The PDK used here is ASAP7 with modified .lib files: the timing, capacitance and power values were changed, while the .lef, .gds and wire RC files are unchanged. All results below are for the modified .lib, and differ from what the original PDK gives.

$ cat config.mk
export PLATFORM = asap7
export DESIGN_NAME = xorshift_prng_stream
export DESIGN_NICKNAME = d
export VERILOG_FILES = /design/src/rtl/xorshift_prng_stream.sv
export SDC_FILE = /design/constraint.sdc
export NUM_CORES = 1
export LEC_CHECK = 0
export ABC_AREA = 1
export BUFFER_PORTS_ARGS = -buffer_cell BUFx3_ASAP7_75t_R
export CORE_MARGIN = 1
export CORE_UTILIZATION = 65
export CORNER = TC
export CTS_CLUSTER_DIAMETER = 8
export DETAILED_ROUTE_END_ITERATION = 12
export PLACE_DENSITY = 0.89
export SETUP_SLACK_MARGIN = 30.0
export SYNTH_ARGS = -nofsm -noshare
export SYNTH_HDL_FRONTEND = slang
export SYNTH_SLANG_ARGS = --single-unit
export TC_NLDM_LIB_FILES = /design/modified/asap7sc7p5t_AO_RVT_TT_nldm_211120.lib /design/modified/asap7sc7p5t_INVBUF_RVT_TT_nldm_220122.lib /design/modified/asap7sc7p5t_OA_RVT_TT_nldm_211120.lib /design/modified/asap7sc7p5t_SIMPLE_RVT_TT_nldm_211120.lib /design/modified/asap7sc7p5t_SEQ_RVT_TT_nldm_220123.lib
$ cat constraint.sdc
# times in ps, capacitances in fF
create_clock -name clk -period 710 [get_ports clk]
set_clock_uncertainty 10 [all_clocks]
set_input_delay 71 -clock clk [delete_from_list [all_inputs] [get_ports clk]]
set_output_delay 71 -clock clk [all_outputs]
set_load 2 [all_outputs]
$ cat src/rtl/xorshift_prng_stream.sv
// Xorshift pseudo-random word source with a valid/ready output stream, seed load,
// enable and an accepted-word counter. WIDTH selects the 32- or 64-bit shift triple.

module xorshift_step #(
  parameter int WIDTH = 32
) (
  input  logic [WIDTH-1:0] i_x,
  output logic [WIDTH-1:0] o_x
);
  localparam int SH_A = 13;
  localparam int SH_B = (WIDTH == 64) ? 7  : 17;
  localparam int SH_C = (WIDTH == 64) ? 17 : 5;

  logic [WIDTH-1:0] w_a;
  logic [WIDTH-1:0] w_b;

  assign w_a = i_x ^ (i_x << SH_A);
  assign w_b = w_a ^ (w_a >> SH_B);
  assign o_x = w_b ^ (w_b << SH_C);
endmodule

module xorshift_prng_stream #(
  parameter int               WIDTH      = 32,
  parameter int               STEPS      = 4,
  parameter logic [WIDTH-1:0] RESET_SEED = {WIDTH{1'b1}}
) (
  input  logic             clk,
  input  logic             rst_n,
  input  logic             en,
  input  logic             seed_load,
  input  logic [WIDTH-1:0] seed_data,
  output logic [WIDTH-1:0] out_data,
  output logic             out_valid,
  input  logic             out_ready,
  output logic [31:0]      out_count
);
  generate
    if (!(WIDTH == 32 || WIDTH == 64)) begin : g_bad_width
      $error("xorshift_prng_stream: WIDTH must be 32 or 64");
    end
    if (STEPS < 1) begin : g_bad_steps
      $error("xorshift_prng_stream: STEPS must be >= 1");
    end
    if (RESET_SEED == '0) begin : g_bad_seed
      $error("xorshift_prng_stream: RESET_SEED must be non-zero");
    end
  endgenerate

  logic [WIDTH-1:0] r_state;
  logic [WIDTH-1:0] r_data;
  logic             r_valid;
  logic [31:0]      r_count;

  logic [STEPS:0][WIDTH-1:0] w_chain;
  logic [WIDTH-1:0]          w_next;
  logic [WIDTH-1:0]          w_seed;
  logic                      w_hs;
  logic                      w_slot_free;
  logic                      w_emit;

  // Unrolled chain: STEPS iterations land in a single cycle.
  assign w_chain[0] = r_state;

  generate
    for (genvar g = 0; g < STEPS; g++) begin : g_step
      xorshift_step #(.WIDTH(WIDTH)) u_step (
        .i_x (w_chain[g]),
        .o_x (w_chain[g+1])
      );
    end
  endgenerate

  assign w_next      = w_chain[STEPS];
  // A zero seed would lock the generator at zero forever.
  assign w_seed      = (seed_data == '0) ? RESET_SEED : seed_data;
  assign w_hs        = r_valid & out_ready;
  assign w_slot_free = ~r_valid | out_ready;
  assign w_emit      = w_slot_free & en;

  always_ff @(posedge clk or negedge rst_n) begin
    if (!rst_n) begin
      r_state <= RESET_SEED;
    end else if (seed_load) begin
      r_state <= w_seed;
    end else if (w_emit) begin
      r_state <= w_next;
    end
  end

  always_ff @(posedge clk or negedge rst_n) begin
    if (!rst_n) begin
      r_data  <= '0;
      r_valid <= 1'b0;
    end else if (seed_load) begin
      r_valid <= 1'b0;
    end else if (w_emit) begin
      r_data  <= r_state;
      r_valid <= 1'b1;
    end else if (w_hs) begin
      r_valid <= 1'b0;
    end
  end

  always_ff @(posedge clk or negedge rst_n) begin
    if (!rst_n) begin
      r_count <= '0;
    end else if (seed_load) begin
      r_count <= '0;
    end else if (w_hs) begin
      r_count <= r_count + 32'd1;
    end
  end

  assign out_data  = r_data;
  assign out_valid = r_valid;
  assign out_count = r_count;
endmodule

$ cat asap7_excerpts/config.mk
# Some lines of asap7/config.mk
# A value set with ?= is a default, which the design's own settings replace.
export DONT_USE_CELLS          = *x1p*_ASAP7* *xp*_ASAP7*
export DONT_USE_CELLS          += SDF* ICG*
export IO_PLACER_H             ?= M4
export IO_PLACER_V             ?= M5
export PLACE_DENSITY ?= 0.60
export MIN_ROUTING_LAYER       ?= M2
export MIN_CLK_ROUTING_LAYER   ?= M4
export MAX_ROUTING_LAYER       ?= M7
$ cat asap7_excerpts/tech.lef
# Some lines of asap7/lef/asap7_tech_1x_201209.lef
LAYER M1
  TYPE ROUTING ;
  DIRECTION VERTICAL ;
  PITCH 0.036 ;
  WIDTH 0.018 ;
END M1
LAYER M2
  TYPE ROUTING ;
  DIRECTION HORIZONTAL ;
  WIDTH 0.018 ;
  PITCH 0.045 0.036 ;
END M2
LAYER M3
  TYPE ROUTING ;
  DIRECTION VERTICAL ;
  PITCH 0.036 ;
  WIDTH 0.018 ;
END M3
LAYER M4
  TYPE ROUTING ;
  DIRECTION HORIZONTAL ;
  PITCH 0.048 ;
  WIDTH 0.024 ;
END M4
LAYER M5
  TYPE ROUTING ;
  DIRECTION VERTICAL ;
  PITCH 0.048 ;
  WIDTH 0.024 ;
END M5
LAYER M6
  TYPE ROUTING ;
  DIRECTION HORIZONTAL ;
  PITCH 0.064 ;
  WIDTH 0.032 ;
END M6
LAYER M7
  TYPE ROUTING ;
  DIRECTION VERTICAL ;
  PITCH 0.064 ;
  WIDTH 0.032 ;
  TYPE ROUTING ;
  DIRECTION VERTICAL ;
END M7
# Some lines of asap7/lef/asap7sc7p5t_28_R_1x_220121a.lef
SITE asap7sc7p5t
  CLASS CORE ;
  SIZE 0.054 BY 0.270 ;
END asap7sc7p5t
$ cat asap7_excerpts/setRC.tcl
# Some lines of asap7/setRC.tcl
# Resistance in kohm and capacitance in fF, per um of wire. Final timing uses extracted values instead.
set_layer_rc -layer M2 -resistance 4.62311E-02 -capacitance 1.84542E-01
set_layer_rc -layer M3 -resistance 3.63251E-02 -capacitance 1.53955E-01
set_layer_rc -layer M4 -resistance 2.03083E-02 -capacitance 1.89434E-01
set_layer_rc -layer M5 -resistance 1.93005E-02 -capacitance 1.71593E-01
set_layer_rc -layer M6 -resistance 1.18619E-02 -capacitance 1.76146E-01
set_layer_rc -layer M7 -resistance 1.25311E-02 -capacitance 1.47030E-01
set_wire_rc -signal -resistance 3.23151E-02 -capacitance 1.73323E-01
set_wire_rc -clock -resistance 5.13971E-02 -capacitance 1.44549E-01
$ cat asap7_excerpts/modified/cells.lib
/* modified .lib (not the original values) */
/* Excerpt of the modified library that the flow read. Cells: for some kinds of gate, the type with
   the most instances after synthesis (run 1). It also covers part of the worst setup path after
   synthesis (run 1). Some of that path's arcs have their delay table, with only the index points
   near the path's slews and loads. Where several tables fit an arc's edges, the slowest sets its
   delay; tables that set no delay on this path are left out. The other tables are samples, cut to
   their first index points. Units and nominal conditions, the same in each file, are given once.
   Everything else is left out. */
/* /design/modified/asap7sc7p5t_AO_RVT_TT_nldm_211120.lib (modified) */
library (asap7sc7p5t_AO_RVT_TT_nldm_211120) {
  delay_model : table_lookup;
  capacitive_load_unit (1,ff);
  leakage_power_unit : "1pW";
  time_unit : "1ps";
  voltage_unit : "1V";
  input_threshold_pct_fall : 50;
  input_threshold_pct_rise : 50;
  nom_voltage : 0.7;
  output_threshold_pct_fall : 50;
  output_threshold_pct_rise : 50;
  slew_lower_threshold_pct_fall : 10;
  slew_lower_threshold_pct_rise : 10;
  slew_upper_threshold_pct_fall : 90;
  slew_upper_threshold_pct_rise : 90;
  lu_table_template (delay_template_7x7_x1) {
    variable_1 : input_net_transition;
    variable_2 : total_output_net_capacitance;
  }
  cell (AO21x1_ASAP7_75t_R) {
    area : 0.08748;
    leakage_power () {
      value : 105.56;
    }
    pin (Y) {
      direction : output;
      function : "(A1 * A2) + (B)";
      timing () {
        related_pin : "A1";
        timing_sense : positive_unate;
        timing_type : combinational;
        cell_rise (delay_template_7x7_x1) {
          index_1 ("5, 10, 20");
          index_2 ("0.72, 1.44");
          values ( \
            "16.3236, 19.5276", \
            "17.4083, 20.6107", \
            "19.4007, 22.6064" \
          );
        }
      }
    }
    pin (A1) {
      direction : input;
      capacitance : 0.572706;
    }
    pin (A2) {
      direction : input;
      capacitance : 0.587121;
    }
    pin (B) {
      direction : input;
      capacitance : 0.587859;
    }
  }
}
/* /design/modified/asap7sc7p5t_INVBUF_RVT_TT_nldm_220122.lib (modified) */
library (asap7sc7p5t_INVBUF_RVT_TT_nldm_211120) {
  lu_table_template (delay_template_7x7_x1) {
    variable_1 : input_net_transition;
    variable_2 : total_output_net_capacitance;
  }
  cell (BUFx2_ASAP7_75t_R) {
    area : 0.0729;
    leakage_power () {
      value : 121.419;
    }
    pin (Y) {
      direction : output;
      function : "A";
      timing () {
        related_pin : "A";
        timing_sense : positive_unate;
        timing_type : combinational;
        cell_rise (delay_template_7x7_x1) {
          index_1 ("5, 10, 20");
          index_2 ("1.44, 2.88");
          values ( \
            "11.6546, 13.9364", \
            "12.878, 15.1118", \
            "15.1012, 17.3502" \
          );
        }
      }
    }
    pin (A) {
      direction : input;
      capacitance : 0.475508;
    }
  }
  cell (INVx1_ASAP7_75t_R) {
    area : 0.04374;
    leakage_power () {
      value : 90.0395;
    }
    pin (Y) {
      direction : output;
      function : "!A";
      timing () {
        related_pin : "A";
        timing_sense : negative_unate;
        timing_type : combinational;
        cell_rise (delay_template_7x7_x1) {
          index_1 ("5, 10");
          index_2 ("0.72, 1.44, 2.88");
          values ( \
            "7.04529, 10.0381, 15.887", \
            "8.87335, 11.8482, 17.6592" \
          );
        }
      }
    }
    pin (A) {
      direction : input;
      capacitance : 0.632327;
    }
  }
}
/* /design/modified/asap7sc7p5t_OA_RVT_TT_nldm_211120.lib (modified) */
library (asap7sc7p5t_OA_RVT_TT_nldm_211120) {
  lu_table_template (delay_template_7x7_x1) {
    variable_1 : input_net_transition;
    variable_2 : total_output_net_capacitance;
  }
  power_lut_template (power_template_7x7_x1) {
    variable_1 : input_transition_time;
    variable_2 : total_output_net_capacitance;
  }
  cell (OAI21x1_ASAP7_75t_R) {
    area : 0.11664;
    leakage_power () {
      value : 205.925;
    }
    pin (Y) {
      direction : output;
      function : "(!A1 * !A2) + (!B)";
      timing () {
        related_pin : "A2";
        timing_sense : negative_unate;
        timing_type : combinational;
        cell_fall (delay_template_7x7_x1) {
          index_1 ("5, 10");
          index_2 ("0.72, 1.44");
          values ( \
            "5.71515, 7.21973", \
            "6.58827, 8.10569" \
          );
        }
      }
      internal_power () {
        related_pin : "B";
        when : "(!A1 * A2)";
        rise_power (power_template_7x7_x1) {
          index_1 ("5, 10, 20");
          index_2 ("0.72, 1.44, 2.88");
          values ( \
            "0.353617, 0.357415, 0.363517", \
            "0.343316, 0.350195, 0.352695", \
            "0.33884, 0.340851, 0.348781" \
          );
        }
      }
    }
    pin (A1) {
      direction : input;
      capacitance : 0.77868;
    }
    pin (A2) {
      direction : input;
      capacitance : 0.666748;
    }
    pin (B) {
      direction : input;
      capacitance : 0.875483;
    }
  }
}
/* /design/modified/asap7sc7p5t_SIMPLE_RVT_TT_nldm_211120.lib (modified) */
library (asap7sc7p5t_SIMPLE_RVT_TT_nldm_211120) {
  lu_table_template (delay_template_7x7_x1) {
    variable_1 : input_net_transition;
    variable_2 : total_output_net_capacitance;
  }
  power_lut_template (power_template_7x7_x1) {
    variable_1 : input_transition_time;
    variable_2 : total_output_net_capacitance;
  }
  cell (AND3x1_ASAP7_75t_R) {
    area : 0.08748;
    leakage_power () {
      value : 172.3;
    }
    pin (Y) {
      direction : output;
      function : "(A * B * C)";
      timing () {
        related_pin : "A";
        timing_sense : positive_unate;
        timing_type : combinational;
        cell_rise (delay_template_7x7_x1) {
          index_1 ("5, 10");
          index_2 ("0.72, 1.44, 2.88");
          values ( \
            "16.6464, 19.5211, 24.4372", \
            "17.6312, 20.5418, 25.4015" \
          );
        }
      }
    }
    pin (A) {
      direction : input;
      capacitance : 0.536677;
    }
    pin (B) {
      direction : input;
      capacitance : 0.503244;
    }
    pin (C) {
      direction : input;
      capacitance : 0.502584;
    }
  }
  cell (NAND2x1_ASAP7_75t_R) {
    area : 0.08748;
    leakage_power () {
      value : 146.889;
    }
    pin (Y) {
      direction : output;
      function : "(!A) + (!B)";
      timing () {
        related_pin : "A";
        timing_sense : negative_unate;
        timing_type : combinational;
        cell_rise (delay_template_7x7_x1) {
          index_1 ("5, 10");
          index_2 ("0.72, 1.44");
          values ( \
            "9.6507, 12.4074", \
            "11.246, 14.0932" \
          );
        }
      }
    }
    pin (A) {
      direction : input;
      capacitance : 0.732735;
    }
    pin (B) {
      direction : input;
      capacitance : 0.732845;
    }
  }
  cell (NOR2x1_ASAP7_75t_R) {
    area : 0.08748;
    leakage_power () {
      value : 81.2422;
    }
    pin (Y) {
      direction : output;
      function : "(!A * !B)";
      timing () {
        related_pin : "A";
        timing_sense : negative_unate;
        timing_type : combinational;
        cell_rise (delay_template_7x7_x1) {
          index_1 ("5, 10, 20");
          index_2 ("0.72, 1.44");
          values ( \
            "10.4457, 13.6034", \
            "12.138, 15.3206", \
            "14.8248, 18.3663" \
          );
        }
      }
    }
    pin (A) {
      direction : input;
      capacitance : 0.75102;
    }
    pin (B) {
      direction : input;
      capacitance : 0.762885;
    }
  }
  cell (OR3x1_ASAP7_75t_R) {
    area : 0.08748;
    leakage_power () {
      value : 163.986;
    }
    pin (Y) {
      direction : output;
      function : "(A) + (B) + (C)";
      timing () {
        related_pin : "A";
        timing_sense : positive_unate;
        timing_type : combinational;
        cell_rise (delay_template_7x7_x1) {
          index_1 ("5, 10");
          index_2 ("0.72, 1.44, 2.88");
          values ( \
            "11.0429, 13.5829, 18.41", \
            "12.4337, 14.969, 19.8036" \
          );
        }
      }
    }
    pin (A) {
      direction : input;
      capacitance : 0.473207;
    }
    pin (B) {
      direction : input;
      capacitance : 0.44245;
    }
    pin (C) {
      direction : input;
      capacitance : 0.442678;
    }
  }
  cell (TIEHIx1_ASAP7_75t_R) {
    area : 0.04374;
    leakage_power () {
      value : 1.39416;
    }
    pin (H) {
      direction : output;
      function : "1";
    }
  }
  cell (XOR2x1_ASAP7_75t_R) {
    area : 0.17496;
    pin (Y) {
      direction : output;
      function : "(A * !B) + (!A * B)";
      timing () {
        related_pin : "A";
        timing_sense : positive_unate;
        timing_type : combinational;
        when : "!B";
        cell_fall (delay_template_7x7_x1) {
          index_1 ("5, 10, 20, 40, 80, 160");
          index_2 ("0.72, 1.44, 2.88, 5.76");
          values ( \
            "15.7226, 17.1025, 19.4027, 23.2685", \
            "16.5995, 17.9793, 20.2897, 24.161", \
            "18.3612, 19.7505, 22.0515, 25.9341", \
            "21.5802, 22.9703, 25.3173, 29.1768", \
            "26.2917, 27.7862, 30.2448, 34.2971", \
            "33.1389, 34.7665, 37.3971, 41.6554" \
          );
        }
      }
    }
    pin (A) {
      direction : input;
      capacitance : 1.15444;
    }
    pin (B) {
      direction : input;
      capacitance : 1.15716;
    }
  }
  cell (XOR2x2_ASAP7_75t_R) {
    area : 0.16038;
    leakage_power () {
      value : 268.01;
    }
    pin (Y) {
      direction : output;
      function : "(A * !B) + (!A * B)";
      timing () {
        related_pin : "A";
        timing_sense : positive_unate;
        timing_type : combinational;
        when : "!B";
        cell_fall (delay_template_7x7_x1) {
          index_1 ("10, 20, 40");
          index_2 ("1.44, 2.88, 5.76");
          values ( \
            "19.0191, 21.5195, 25.5975", \
            "21.2264, 23.7192, 27.798", \
            "25.7295, 28.2238, 32.3133" \
          );
        }
      }
      timing () {
        related_pin : "A";
        timing_sense : negative_unate;
        timing_type : combinational;
        when : "B";
        cell_rise (delay_template_7x7_x1) {
          index_1 ("10, 20");
          index_2 ("1.44, 2.88");
          values ( \
            "23.3207, 25.9461", \
            "25.5673, 28.1647" \
          );
        }
      }
      internal_power () {
        related_pin : "B";
        when : "!A";
        rise_power (power_template_7x7_x1) {
          index_1 ("5, 10, 20");
          index_2 ("1.44, 2.88, 5.76");
          values ( \
            "0.138641, 0.142977, 0.14852", \
            "0.136679, 0.141254, 0.146874", \
            "0.134728, 0.138802, 0.142065" \
          );
        }
      }
    }
    pin (A) {
      direction : input;
      capacitance : 0.699836;
    }
    pin (B) {
      direction : input;
      capacitance : 0.738744;
    }
  }
}
/* /design/modified/asap7sc7p5t_SEQ_RVT_TT_nldm_220123.lib (modified) */
library (asap7sc7p5t_SEQ_RVT_TT_nldm_220123) {
  lu_table_template (delay_template_7x7) {
    variable_1 : input_net_transition;
    variable_2 : total_output_net_capacitance;
  }
  power_lut_template (passive_power_template_7x1) {
    variable_1 : input_transition_time;
  }
  cell (DFFASRHQNx1_ASAP7_75t_R) {
    area : 0.37908;
    leakage_power () {
      value : 331.838;
    }
    pin (QN) {
      direction : output;
      function : "IQN";
      timing () {
        related_pin : "CLK";
        timing_sense : non_unate;
        timing_type : rising_edge;
        cell_fall (delay_template_7x7) {
          index_1 ("5, 10");
          index_2 ("1.44, 2.88, 5.76");
          values ( \
            "68.5969, 79.315, 95.1615", \
            "70.6323, 81.3556, 97.2019" \
          );
        }
      }
    }
    pin (CLK) {
      direction : input;
      capacitance : 0.486044;
      internal_power () {
        when : "(!D * !RESETN * !SETN * !QN)";
        rise_power (passive_power_template_7x1) {
          index_1 ("5, 10, 20");
          values ( \
            "0.229632, 0.227133, 0.222936" \
          );
        }
      }
    }
    pin (D) {
      direction : input;
      capacitance : 0.589763;
    }
    pin (RESETN) {
      direction : input;
      capacitance : 0.776779;
    }
    pin (SETN) {
      direction : input;
      capacitance : 1.13342;
    }
    ff (IQN,IQNN) {
      clear : "!SETN";
      clocked_on : "CLK";
      next_state : "!D";
      preset : "!RESETN";
    }
  }
}
The following results are with the modified .lib, not the original.
# Yosys cells after proc, flatten, opt, wreduce, memory -nomap -nowiden
# Cells that the tools add are included.
# Widths: inputs -> output; s select.
[word_totals]
register_bits = 97
latch_bits = 0
ram_bits = 0
romBits = 0
input_bits = 37
out_inout_bits = 65
elab_cells = 35
mem_count = 0
[op_classes]
add_sub_neg = 1
multipliers = 0
n_div = 0
n_lt_le_gt_ge = 0
n_eq_ne = 0
shift = 0
mux = 8
bitwise_logic = 17
n_reduce_logical = 5
[op_table]
columns = ["operator", "n"]
rows = [
  ["$xor 32x32->32", 8],
  ["$mux 32", 5],
  ["$xor 32x15->32", 4],
  ["$add 32x1->32 const B", 1],
  ["$logic_not 32->1", 1],
  ["$reduce_bool 2->1", 2],
  ["$mux 1", 3],
  ["$reduce_bool 3->1", 1],
  ["$and 1x1->1", 2],
  ["$not 1->1", 2],
  ["$reduce_and 2->1", 1],
  ["$or 1x1->1", 1],
]

# Longest topological paths before layout
# Gate-level depths: netlist (run 1).
[logic_depth]
ltp_word = 14
depth_mapped = 15

# Modules after synthesis
# From an unflattened synthesis (run 1), not the netlist that was laid out.
[unflattened]
cells_unflattened = 972
hier_area_um2 = 130.083
[modules_own_cells]
columns = ["mod", "n_inst", "cells_each", "area_per_inst_um2", "seq_area_each_um2"]
rows = [
  ["xorshift_prng_stream", 1, 728, 89.784, 36.771],
  ["xorshift_step", 4, 61, 10.075, 0.000],
]

# Worst setup path after synthesis (run 1)
# No wires, ideal clock.
[synth_timing]
kind = "reg2reg"
from = "reg r_state[16]"
to = "reg r_state[13]"
setup_time_ps = 29.5
arrival_time_ps = 343.5
setup_slack_ps = 327.0
path_stages_with_launch = 15
path_buffers = 0
path_cell_list = "DFFASRHQNx1 > XOR2x1 > XOR2x1 > XOR2x1 > XOR2x1 > XOR2x1 > XOR2x1 > XOR2x2 > XOR2x1 > XOR2x2 > XNOR2x2 > XOR2x1 > XOR2x2 > OAI21x1 > OAI21x1"
[synth_via]
elab_chain_cells = 14
[synth_lines]
columns = ["item", "line", "source"]
rows = [
  ["start, declared", "49", "logic [WIDTH-1:0] r_state;"],
  ["start signal, assigned", "84", "r_state <= w_seed;"],
  ["start signal, assigned", "86", "r_state <= w_next;"],
  ["$xor 32x32->32", "17", "assign w_a = i_x ^ (i_x << SH_A);"],
  ["$xor 32x15->32", "18", "assign w_b = w_a ^ (w_a >> SH_B);"],
  ["$xor 32x32->32", "19", "assign o_x = w_b ^ (w_b << SH_C);"],
  ["$xor 32x32->32", "17", ""],
  ["$xor 32x15->32", "18", ""],
  ["$xor 32x32->32", "19", ""],
  ["$xor 32x32->32", "17", ""],
  ["$xor 32x15->32", "18", ""],
  ["$xor 32x32->32", "19", ""],
  ["$xor 32x32->32", "17", ""],
  ["$xor 32x15->32", "18", ""],
  ["$xor 32x32->32", "19", ""],
  ["$mux 32", "85", "end else if (w_emit) begin"],
  ["$mux 32", "83", "end else if (seed_load) begin"],
]
# Every way passes these cells. The select of a mux whose other input is x is not followed.
# A chain may end at the register's enable or synchronous reset.

# Final worst setup path (run 1)
[layout_timing]
from = "reg r_state[13]"
to = "reg r_state[7]"
# Same word-level chain as after synthesis.

# The excerpt's cells in the synthesized netlist (run 1)
[synth_cell_usage]
columns = ["cell", "n", "area_um2"]
rows = [
  ["INVx1", 142, 6.211],
  ["XOR2x2", 107, 17.161],
  ["DFFASRHQNx1", 97, 36.771],
  ["XOR2x1", 75, 13.122],
  ["AO21x1", 65, 5.686],
  ["OAI21x1", 55, 6.415],
  ["NOR2x1", 39, 3.412],
  ["AND3x1", 37, 3.237],
  ["BUFx2", 26, 1.895],
  ["NAND2x1", 24, 2.100],
  ["OR3x1", 16, 1.400],
  ["TIEHIx1", 1, 0.044],
  ["other types (21)", 145, 17.948],
  ["all cells", 829, 115.401],
]

# Slew, load and delay along the worst setup path after synthesis (run 1)
# No wires, ideal clock.
[synth_launch]
kind = "reg2reg"
launch_clk_at_ps = 0.0
[synth_arcs]
columns = ["cell", "pins", "edge_in_out", "in_slew_ps", "fanout", "load_cap_fF", "arc_delay_ps"]
rows = [
  ["DFFASRHQNx1", "CLK -> QN", "rise -> fall", 0.0, 4, 3.04, 78.1],
  ["XOR2x1", "A -> Y", "fall -> fall", 46.2, 2, 1.88, 24.4],
  ["XOR2x1", "A -> Y", "fall -> fall", 15.9, 3, 2.97, 21.4],
  ["XOR2x1", "B -> Y", "fall -> fall", 22.6, 2, 1.88, 21.0],
  ["XOR2x1", "A -> Y", "fall -> fall", 14.3, 3, 2.57, 20.6],
  ["XOR2x1", "A -> Y", "fall -> fall", 15.3, 3, 2.56, 20.7],
  ["XOR2x1", "B -> Y", "fall -> fall", 15.6, 3, 2.10, 19.9],
  ["XOR2x2", "A -> Y", "fall -> fall", 14.3, 1, 1.14, 19.5],
  ["XOR2x1", "A -> Y", "fall -> fall", 7.5, 2, 1.40, 17.5],
  ["XOR2x2", "A -> Y", "fall -> rise", 10.2, 3, 1.99, 24.4],
  ["XNOR2x2", "B -> Y", "rise -> fall", 10.4, 1, 1.14, 24.1],
  ["XOR2x1", "A -> Y", "fall -> fall", 7.6, 3, 1.85, 18.2],
  ["XOR2x2", "A -> Y", "fall -> rise", 12.0, 1, 0.67, 22.4],
  ["OAI21x1", "A2 -> Y", "rise -> fall", 6.5, 1, 0.88, 6.3],
  ["OAI21x1", "B -> Y", "fall -> rise", 8.9, 1, 0.59, 5.0],
]
[synth_capture]
arrival_time_ps = 343.5
required_time_ps = 670.5
setup_slack_ps = 327.0

The following results are with the modified .lib, not the original.
==> results_dict.tcl, run 1 <==
set metrics [dict create \
    crit_required_ps 726 \
    diodes 0 \
    ant_nets 0 \
    syn_area_um2 115 \
    post-dp-hpwl_mm 1.96 \
    num_vias 7727 \
    rr_worst_depth 15 \
    hold_viol_final 0 \
    port_buffers 101 \
    firstDrtPassIters 4 \
    path_clk_slew_ps 19 \
    multi_input_area_um2 69.8 \
    core-area_um2 176 \
    die_width_um 15.3 \
    synthCells 829 \
    die_h_um 15.3 \
    grt.overflow.total 0 \
    postCtsSetupRepairBufs 0 \
    timing.slew.headroom_pct 34.8 \
    grt_use_total_pct 12.5 \
    wl_m4_um 332 \
    end_kind "flop" \
    critPathLaunchType "flop" \
    cp_num_cells 15 \
    wl_per_cell_um 2.12 \
    io_pins 102 \
    path_cells "XOR2x1, XOR2x1, XNOR2x1, XOR2x1, XOR2x1, XOR2x1, XOR2x1, XOR2x1, XOR2x1, XOR2x1, XOR2x1, NAND2x1, NAND2x1, OAI21x1, INVx2" \
    clock_sinks 97 \
    setup_viol 0 \
    fmaxAchievable_mhz 2360 \
    final_area_um2 132 \
    grt_pass1_vias 7071 \
    worst_slew_pin_slew_ps 208 \
    arrival_ps 440 \
    crit_type "reg2reg" \
    cts_made_buffers 9 \
    drt_iter0_drc 183 \
    h-tree-depth 3 \
    finalCritPeriodShare_pct 59.7 \
    cap_violations 0 \
    fill_cells 890 \
    regArea_um2 36.8 \
    status "complete, no violations" \
    fin_nets 1051 \
    critPathMaxStageDelay_ps 91 \
    min_path_type "in2async" \
    ys_seq_area_share_pct 31.9 \
    gp_congestion 0.605 \
    maxUsedRoutingLayer "M5" \
    min_period_ps 424 \
    path_buf_inv 1 \
    fin_tns_setup_ps 0 \
    drive_gt1_share_pct 31.0 \
    cp_top_family "XOR/XNOR gates" \
    die_area_um2 235 \
    synthArstFlopShare_pct 100 \
    crit_fanout 4 \
    syn_avg_cell_area_um2 0.139 \
    yosysWarnings 1 \
    wl_mm 2.36 \
    dpl_cell_area_um2 130 \
    cts_buffer_depth 2 \
    grt_setup_unrepaired "no" \
    vias_per_cell 6.93 \
    grt_pass1_wl_mm 3.63 \
    final-max-slew-violation-count 0 \
    drcViolationCount 0 \
    wl_m3_mm 1.16 \
    critPathSlowestCell "DFFASRHQNx1" \
    clock_latency_ps 45 \
    rows 49 \
    area_growth_pct 14.0 \
    synth_flop_cell "DFFASRHQNx1" \
    cts_tree "done" \
    grt_start_max_net_pins 53 \
    root_buffer "BUFx4" \
    synth_seq_cells 97 \
    cp_common_cell "XOR2x1" \
    m2_length_um 762 \
    start_util_pct 65.7 \
    yosys.cell_types.count 33 \
]
## flip-flops by register name, summed over array words and instances (netlist names)
| name | cells |
|---|---|
| r_state | 32 |
| out_count | 32 |
| out_valid | 1 |
| out_data | 32 |
## kinds of logic (layout without fill, tap and decap cells)
group           Yosys count  in the layout  synth area share (%)
xor+xnor                232            232                  33.3
buf+inv                 178            270                  7.61
other cells               1             97                0.0379
simple gates            162            162                  12.7
compound gates          159            159                  14.4
flops                    97             97                  31.9
## synth_stat cells, drive strengths merged (3+ instances only)
library cell	count	area share, %
DFFASRHQN	97	32
INV	150	5.8
AOI21	7	0.71
AND3	37	2.8
OR4	14	1.2
NAND2	24	1.8
AND2	24	1.9
OA21	14	1.2
OAI21	55	5.6
AND4	4	0.35
BUF	28	1.8
XOR2	182	26
OR3	16	1.2
XNOR2	50	7.1
AO21	65	4.9
OAI22	3	0.38
NOR2	39	3.0
AO32	11	1.1
## layer usage
| metal | track usage (%) | vias up |
|---|---|---|
| M1 | - | 2745 |
| M4 | 3.22 | 104 |
| M6 | 0 | 0 |
| M3 | 24.8 | 702 |
| M7 | 0 | - |
| M5 | 3.91 | 0 |
| M2 | 29.6 | 4176 |
## layout make-up
type | count | area share [%]
Clock buffer | 12 | 0.953
Clock inverter | 2 | 0.133
Inverter | 150 | 5.09
Multi-Input combinational cell | 553 | 53.1
Sequential cell | 97 | 28.0
Tap cell | 98 | 2.17
Tie cell | 97 | 3.23
Timing Repair Buffer | 106 | 7.39
## final timing paths
| kind | from | slack [ps] | to |
|---|---|---|---|
| setup / recovery | r_state[13] | 286 | r_state[7] |
| hold / removal | rst_n | 11 | out_count[22] |
| setup reg to reg | r_state[13] | 286 | r_state[7] |
| hold reg to reg | out_count[5] | 56 | out_count[5] |
| max in group asynchronous | rst_n | 578 | r_state[16] |
| min in group clk | seed_data[7] | 31 | r_state[7] |
## cell usage in the layout, fill, tap and decap left out, types with 11 or more instances in the layout
cell type and n:
AND2x2 23, AND3x1 37, AO21x1 65, AO32x1 11, BUFx3 103, DFFASRHQNx1 97
INVx1 141, NAND2x1 24, NOR2x1 39, OA21x2 14, OAI21x1 55, OR3x1 16
OR4x1 14, TIEHIx1 97, XNOR2x1 11, XNOR2x2 39, XOR2x1 75, XOR2x2 107
## what timing repair did
item / 4_1_cts / 5_1_grt
endpoints found under the hold margin: 0 / 2
hold buffers: 0 / 1
gates resized for setup: 0 / 0
## stage by stage
stage,setup slack (ps),hold slack (ps),utilization [%],cells
final,286,11.0,74.8,1115
after global routing,270,8.50,74.8,1115
after CTS,287,1.22,74.8,1114
after detailed placement,275,53.5,74.0,1100
after global placement,275,56.1,73.6,1098
after floorplan,327,29.5,-,925
## worst reg2reg max path, stage by stage, from the launching register on
cell,delay (ps)
DFFASRHQNx1,91
XOR2x1,31
XOR2x1,28
XNOR2x1,21
XOR2x1,22
XOR2x1,26
XOR2x1,21
XOR2x1,23
XOR2x1,26
XOR2x1,19
XOR2x1,25
XOR2x1,26
NAND2x1,11
NAND2x1,11
OAI21x1,10
INVx2,7
Power of run 1 is left out: the tool's default activity adds up to more than one toggle a clock period on the data nets, which glitch-free logic cannot reach.
==> run 2: changes to the inputs <==
--- a/config.mk
+++ b/config.mk
@@ -8,11 +8,11 @@
 export ABC_AREA = 1
 export BUFFER_PORTS_ARGS = -buffer_cell BUFx3_ASAP7_75t_R
 export CORE_MARGIN = 1
-export CORE_UTILIZATION = 65
+export CORE_UTILIZATION = 60
 export CORNER = TC
 export CTS_CLUSTER_DIAMETER = 8
 export DETAILED_ROUTE_END_ITERATION = 12
-export PLACE_DENSITY = 0.89
+export PLACE_DENSITY = 0.83
 export SETUP_SLACK_MARGIN = 30.0
 export SYNTH_ARGS = -nofsm -noshare
 export SYNTH_HDL_FRONTEND = slang
==> constraint.sdc (replaced) <==
# times in ps, capacitances in fF
create_clock -name clk -period 438 [get_ports clk]
set_clock_uncertainty 10 [all_clocks]
set_input_delay 43.8 -clock clk [delete_from_list [all_inputs] [get_ports clk]]
set_output_delay 43.8 -clock clk [all_outputs]
set_load 2 [all_outputs]
The following results are with the modified .lib, not the original.
==> results_dict.tcl, run 2 (synthesis gave the netlist of run 1 again) <==
set metrics [dict create \
    grt_pass1_vias 7037 \
    path_clk_slew_ps 21 \
    min_period_ps 402 \
    final_common_cell "INVx1" \
    rr_worst_depth 15 \
    core-area_um2 190 \
    fin_tns_setup_ps 0 \
    io_pins 102 \
    min_path_type "in2async" \
    firstDrtPassIters 4 \
    grt.overflow.total 0 \
    fmaxAchievable_mhz 2490 \
    r2r-end "r_state[7]" \
    area_growth_pct 16.3 \
    num_vias 7740 \
    crit_type "reg2reg" \
    reg2reg_from "r_state[26]" \
    reg2reg_slack_ps 36 \
    wl_m4_um 392 \
    wl_mm 2.40 \
    crit_required_ps 454 \
    die_h_um 15.9 \
    status "complete, no violations" \
    clock_latency_ps 45 \
    diodes 0 \
    cts_tree "done" \
    setup_viol 0 \
    grt_pass1_wl_mm 3.70 \
    post-dp-hpwl_mm 1.91 \
    finalCritPeriodShare_pct 91.7 \
    arrival_ps 417 \
    layout_common_cells "141 x INVx1, 130 x BUFx3, 107 x XOR2x2" \
    timing.slew.headroom_pct 17.2 \
    grt_use_total_pct 11.8 \
    hold_viol_final 0 \
    cts_made_buffers 9 \
    fin_util_pct 70.5 \
    fin_nets 1079 \
    root_buffer "BUFx4" \
    grt_setup_unrepaired "yes" \
    critPathLaunchType "flop" \
    cts_buffer_depth 2 \
    grt_start_max_net_pins 78 \
    maxUsedRoutingLayer "M5" \
    end_kind "flop" \
    worst_slew_pin_slew_ps 265 \
    vias_per_cell 6.74 \
    final-max-slew-violation-count 0 \
    m2_length_um 792 \
    clock_sinks 97 \
    die_width_um 15.9 \
    wl_per_cell_um 2.09 \
    rows 51 \
    drcViolationCount 0 \
    crit_fanout 4 \
    gp_congestion 0.610 \
    h-tree-depth 3 \
    die_area_um2 252 \
    ant_nets 0 \
    cts_repair_resize_count 0 \
    start_util_pct 60.6 \
    cap_violations 0 \
    port_buffers 101 \
    drt_iter0_drc 163 \
    drive_gt1_share_pct 32.9 \
    wl_m3_mm 1.13 \
]
-- run 2: changes by cell type in the layout (fill, tap and decap cells not counted) --
cell    before  now
BUFx4f       2    1
BUFx3      103  130
INVx2       10    9
BUFx2        1    3
BUFx6f       0    1
INVx4        0    1
-- run 2: per-stage QoR --
stage	instances	instance area [µm²]	hold slack [ps]	worst slack, ps
4_1_cts	1132	133	0.987	32.0
2_1_floorplan	925	120	2.33	55.0
6_report	1148	134	2.61	36.3
3_3_place_gp	1113	131	52.9	30.3
5_1_grt	1148	134	0.997	26.5
3_5_place_dp	1113	131	52.3	30.3
-- run 2: metal layers --
layer	GRT usage [%]	up-vias
M7	0	-
M3	22.6	631
M5	2.93	0
M2	29.5	4237
M4	3.39	90
M6	0	0
M1	-	2782
-- run 2: area by class of cell --
| type | instances | area [µm²] |
|---|---|---|
| tie cells | 97 | 4.24 |
| inverters | 150 | 6.69 |
| well taps | 102 | 2.97 |
| clock buffers | 13 | 1.78 |
| clock inverters | 2 | 0.204 |
| repair buffers | 134 | 11.7 |
| fillers | 950 | 56.1 |
| flip-flops and latches | 97 | 36.8 |
| multi-input cells | 553 | 69.8 |
-- run 2: how the worst max path moves through the flow --
| stage | from | depth (start not counted) | slack (ps) | end |
|---|---|---|---|---|
| after floorplan | r_state[16] | 14 | 55 | r_state[13] |
| after global placement | r_state[16] | 14 | 30 | r_state[13] |
| after detailed placement | r_state[16] | 14 | 30 | r_state[13] |
| after CTS | r_state[13] | 15 | 32 | r_state[7] |
| after global routing | r_state[26] | 15 | 26 | r_state[7] |
| final | r_state[26] | 15 | 36 | r_state[7] |
-- run 2: critical path, stage by stage, from the launching register on --
cell         delay (ps)
DFFASRHQNx1          82
XOR2x1               26
XOR2x1               24
XNOR2x1              20
XOR2x1               21
XOR2x1               26
XNOR2x1              22
XNOR2x2              27
INVx1                18
XOR2x1               18
XOR2x1               24
XOR2x1               23
NAND2x1              10
NAND2x1              11
OAI21x1              10
INVx2                 7
-- run 2: what timing repair did --
action	in CTS	in global routing
hold buffers	1	2
setup buffers	3	14
gates cloned	0	0
endpoints found under the setup margin	2	9
pin swaps	0	4
hold endpoints to repair	1	5
Power of run 2 is left out for the same reason.
==> run 3: changes to the inputs <==
--- a/config.mk
+++ b/config.mk
@@ -6,13 +6,13 @@
 export NUM_CORES = 1
 export LEC_CHECK = 0
 export ABC_AREA = 1
-export BUFFER_PORTS_ARGS = -buffer_cell BUFx3_ASAP7_75t_R
 export CORE_MARGIN = 1
-export CORE_UTILIZATION = 60
+export CORE_UTILIZATION = 64
 export CORNER = TC
 export CTS_CLUSTER_DIAMETER = 8
 export DETAILED_ROUTE_END_ITERATION = 12
-export PLACE_DENSITY = 0.83
+export DONT_BUFFER_PORTS = 1
+export PLACE_DENSITY = 0.82
 export SETUP_SLACK_MARGIN = 30.0
 export SYNTH_ARGS = -nofsm -noshare
 export SYNTH_HDL_FRONTEND = slang
The following results are with the modified .lib, not the original.
==> results_dict.tcl, run 3 (synthesis gave the netlist of run 1 again) <==
set metrics [dict create \
    status "finished with violations" \
    violations "negative hold slack" \
    drcViolationCount 0 \
    critPathLaunchType "flop" \
    num_vias 7602 \
    rr_worst_depth 14 \
    clock_latency_ps 45 \
    fin_tns_setup_ps 0 \
    final_common_cell "INVx1" \
    grt_use_total_pct 12.4 \
    reg2reg_from "r_state[27]" \
    h-tree-depth 3 \
    diodes 0 \
    crit_fanout 3 \
    start_util_pct 65.1 \
    die_h_um 15.4 \
    min_path_type "in2async" \
    layout_common_cells "140 x INVx1, 107 x XOR2x2, 97 x DFFASRHQNx1, 97 x TIEHIx1, 75 x XOR2x1" \
    timing.slew.headroom_pct 15.3 \
    post-dp-hpwl_mm 1.87 \
    end_kind "flop" \
    worst_slew_pin_slew_ps 271 \
    crit_type "reg2reg" \
    die_area_um2 238 \
    fin_nets 1007 \
    min_period_ps 402 \
    arrival_ps 413 \
    ant_nets 0 \
    die_width_um 15.4 \
    grt_pass1_vias 6633 \
    whs_ps -1.00 \
    cts_buffer_depth 2 \
    firstDrtPassIters 4 \
    drt_iter0_drc 165 \
    fmaxAchievable_mhz 2490 \
    drive_gt1_share_pct 28.1 \
    port_buffers 0 \
    gp_congestion 0.624 \
    root_buffer "BUFx4" \
    crit_start "r_state[27]" \
    cap_violations 0 \
    grt_setup_unrepaired "yes" \
    core-area_um2 177 \
    io_pins 102 \
    grt_pass1_wl_mm 3.72 \
    crit_required_ps 449 \
    grt.overflow.total 0 \
    finalCritPeriodShare_pct 91.8 \
    area_growth_pct 10.5 \
    setup_viol 0 \
    rows 49 \
    cts_made_buffers 9 \
    fill_cells 856 \
    final-max-slew-violation-count 0 \
    hold_viol_final 1 \
    clock_sinks 97 \
    vias_per_cell 7.08 \
    multi_input_area_um2 69.8 \
    wl_mm 2.44 \
    regArea_um2 36.8 \
    path_clk_slew_ps 24 \
    cts_tree "done" \
    grt_start_max_net_pins 95 \
    wl_per_cell_um 2.27 \
]
==> run 3: routing by layer <==
metal | track usage, % | wire (µm) | vias up
M1 | - | - | 2644
M2 | 29.7 | 761 | 4152
M3 | 23.6 | 1150 | 704
M4 | 4.19 | 403 | 102
M5 | 3.91 | 115 | 0
M6 | 0 | 0 | 0
M7 | 0 | 0 | -
==> run 3: cell type report <==
| type | instances | area share, % |
|---|---|---|
| clock buffers | 13 | 1.22 |
| flip-flops and latches | 97 | 28.8 |
| clock inverters | 3 | 0.206 |
| well taps | 98 | 2.24 |
| multi-input cells | 553 | 54.8 |
| repair buffers | 62 | 4.14 |
| tie cells | 97 | 3.33 |
| inverters | 150 | 5.26 |
==> run 3: path summary, 6_finish.rpt <==
path                           endpoint  slack (ps)
min reg2reg                out_count[7]          56
min                         r_state[23]          -1
min in group clk            r_state[29]           3
max in group asynchronous    r_state[1]         264
max reg2reg                 r_state[13]          36
max                         r_state[13]          36
==> run 3: timing repair <==
action / 4_1_cts / 5_1_grt
hold buffers: 20 / 1
setup buffers: 6 / 22
endpoints found under the setup margin: 2 / 11
endpoints found under the hold margin: 122 / 1
pin swaps: 0 / 13
==> run 3: per-stage QoR <==
step	utilization, %	worst slack [ps]	area (µm²)	cells
floorplan	-	55.0	120	925
global placement	68.6	33.3	122	1008
detailed placement	68.6	27.1	122	1008
CTS	70.8	30.0	125	1050
global route	72.0	29.2	127	1073
finish	72.0	35.9	127	1073
==> run 3: worst max-delay path: stages (launching register included) <==
cell         delay, ps
DFFASRHQNx1         91
XOR2x1              27
XOR2x2              23
XOR2x1              20
XOR2x1              21
XOR2x1              20
XOR2x2              27
XOR2x1              18
XOR2x1              18
XNOR2x2             26
XOR2x2              20
XOR2x1              19
XOR2x2              23
OAI21x1              7
OAI21x1              6
Power of run 3 is left out for the same reason.
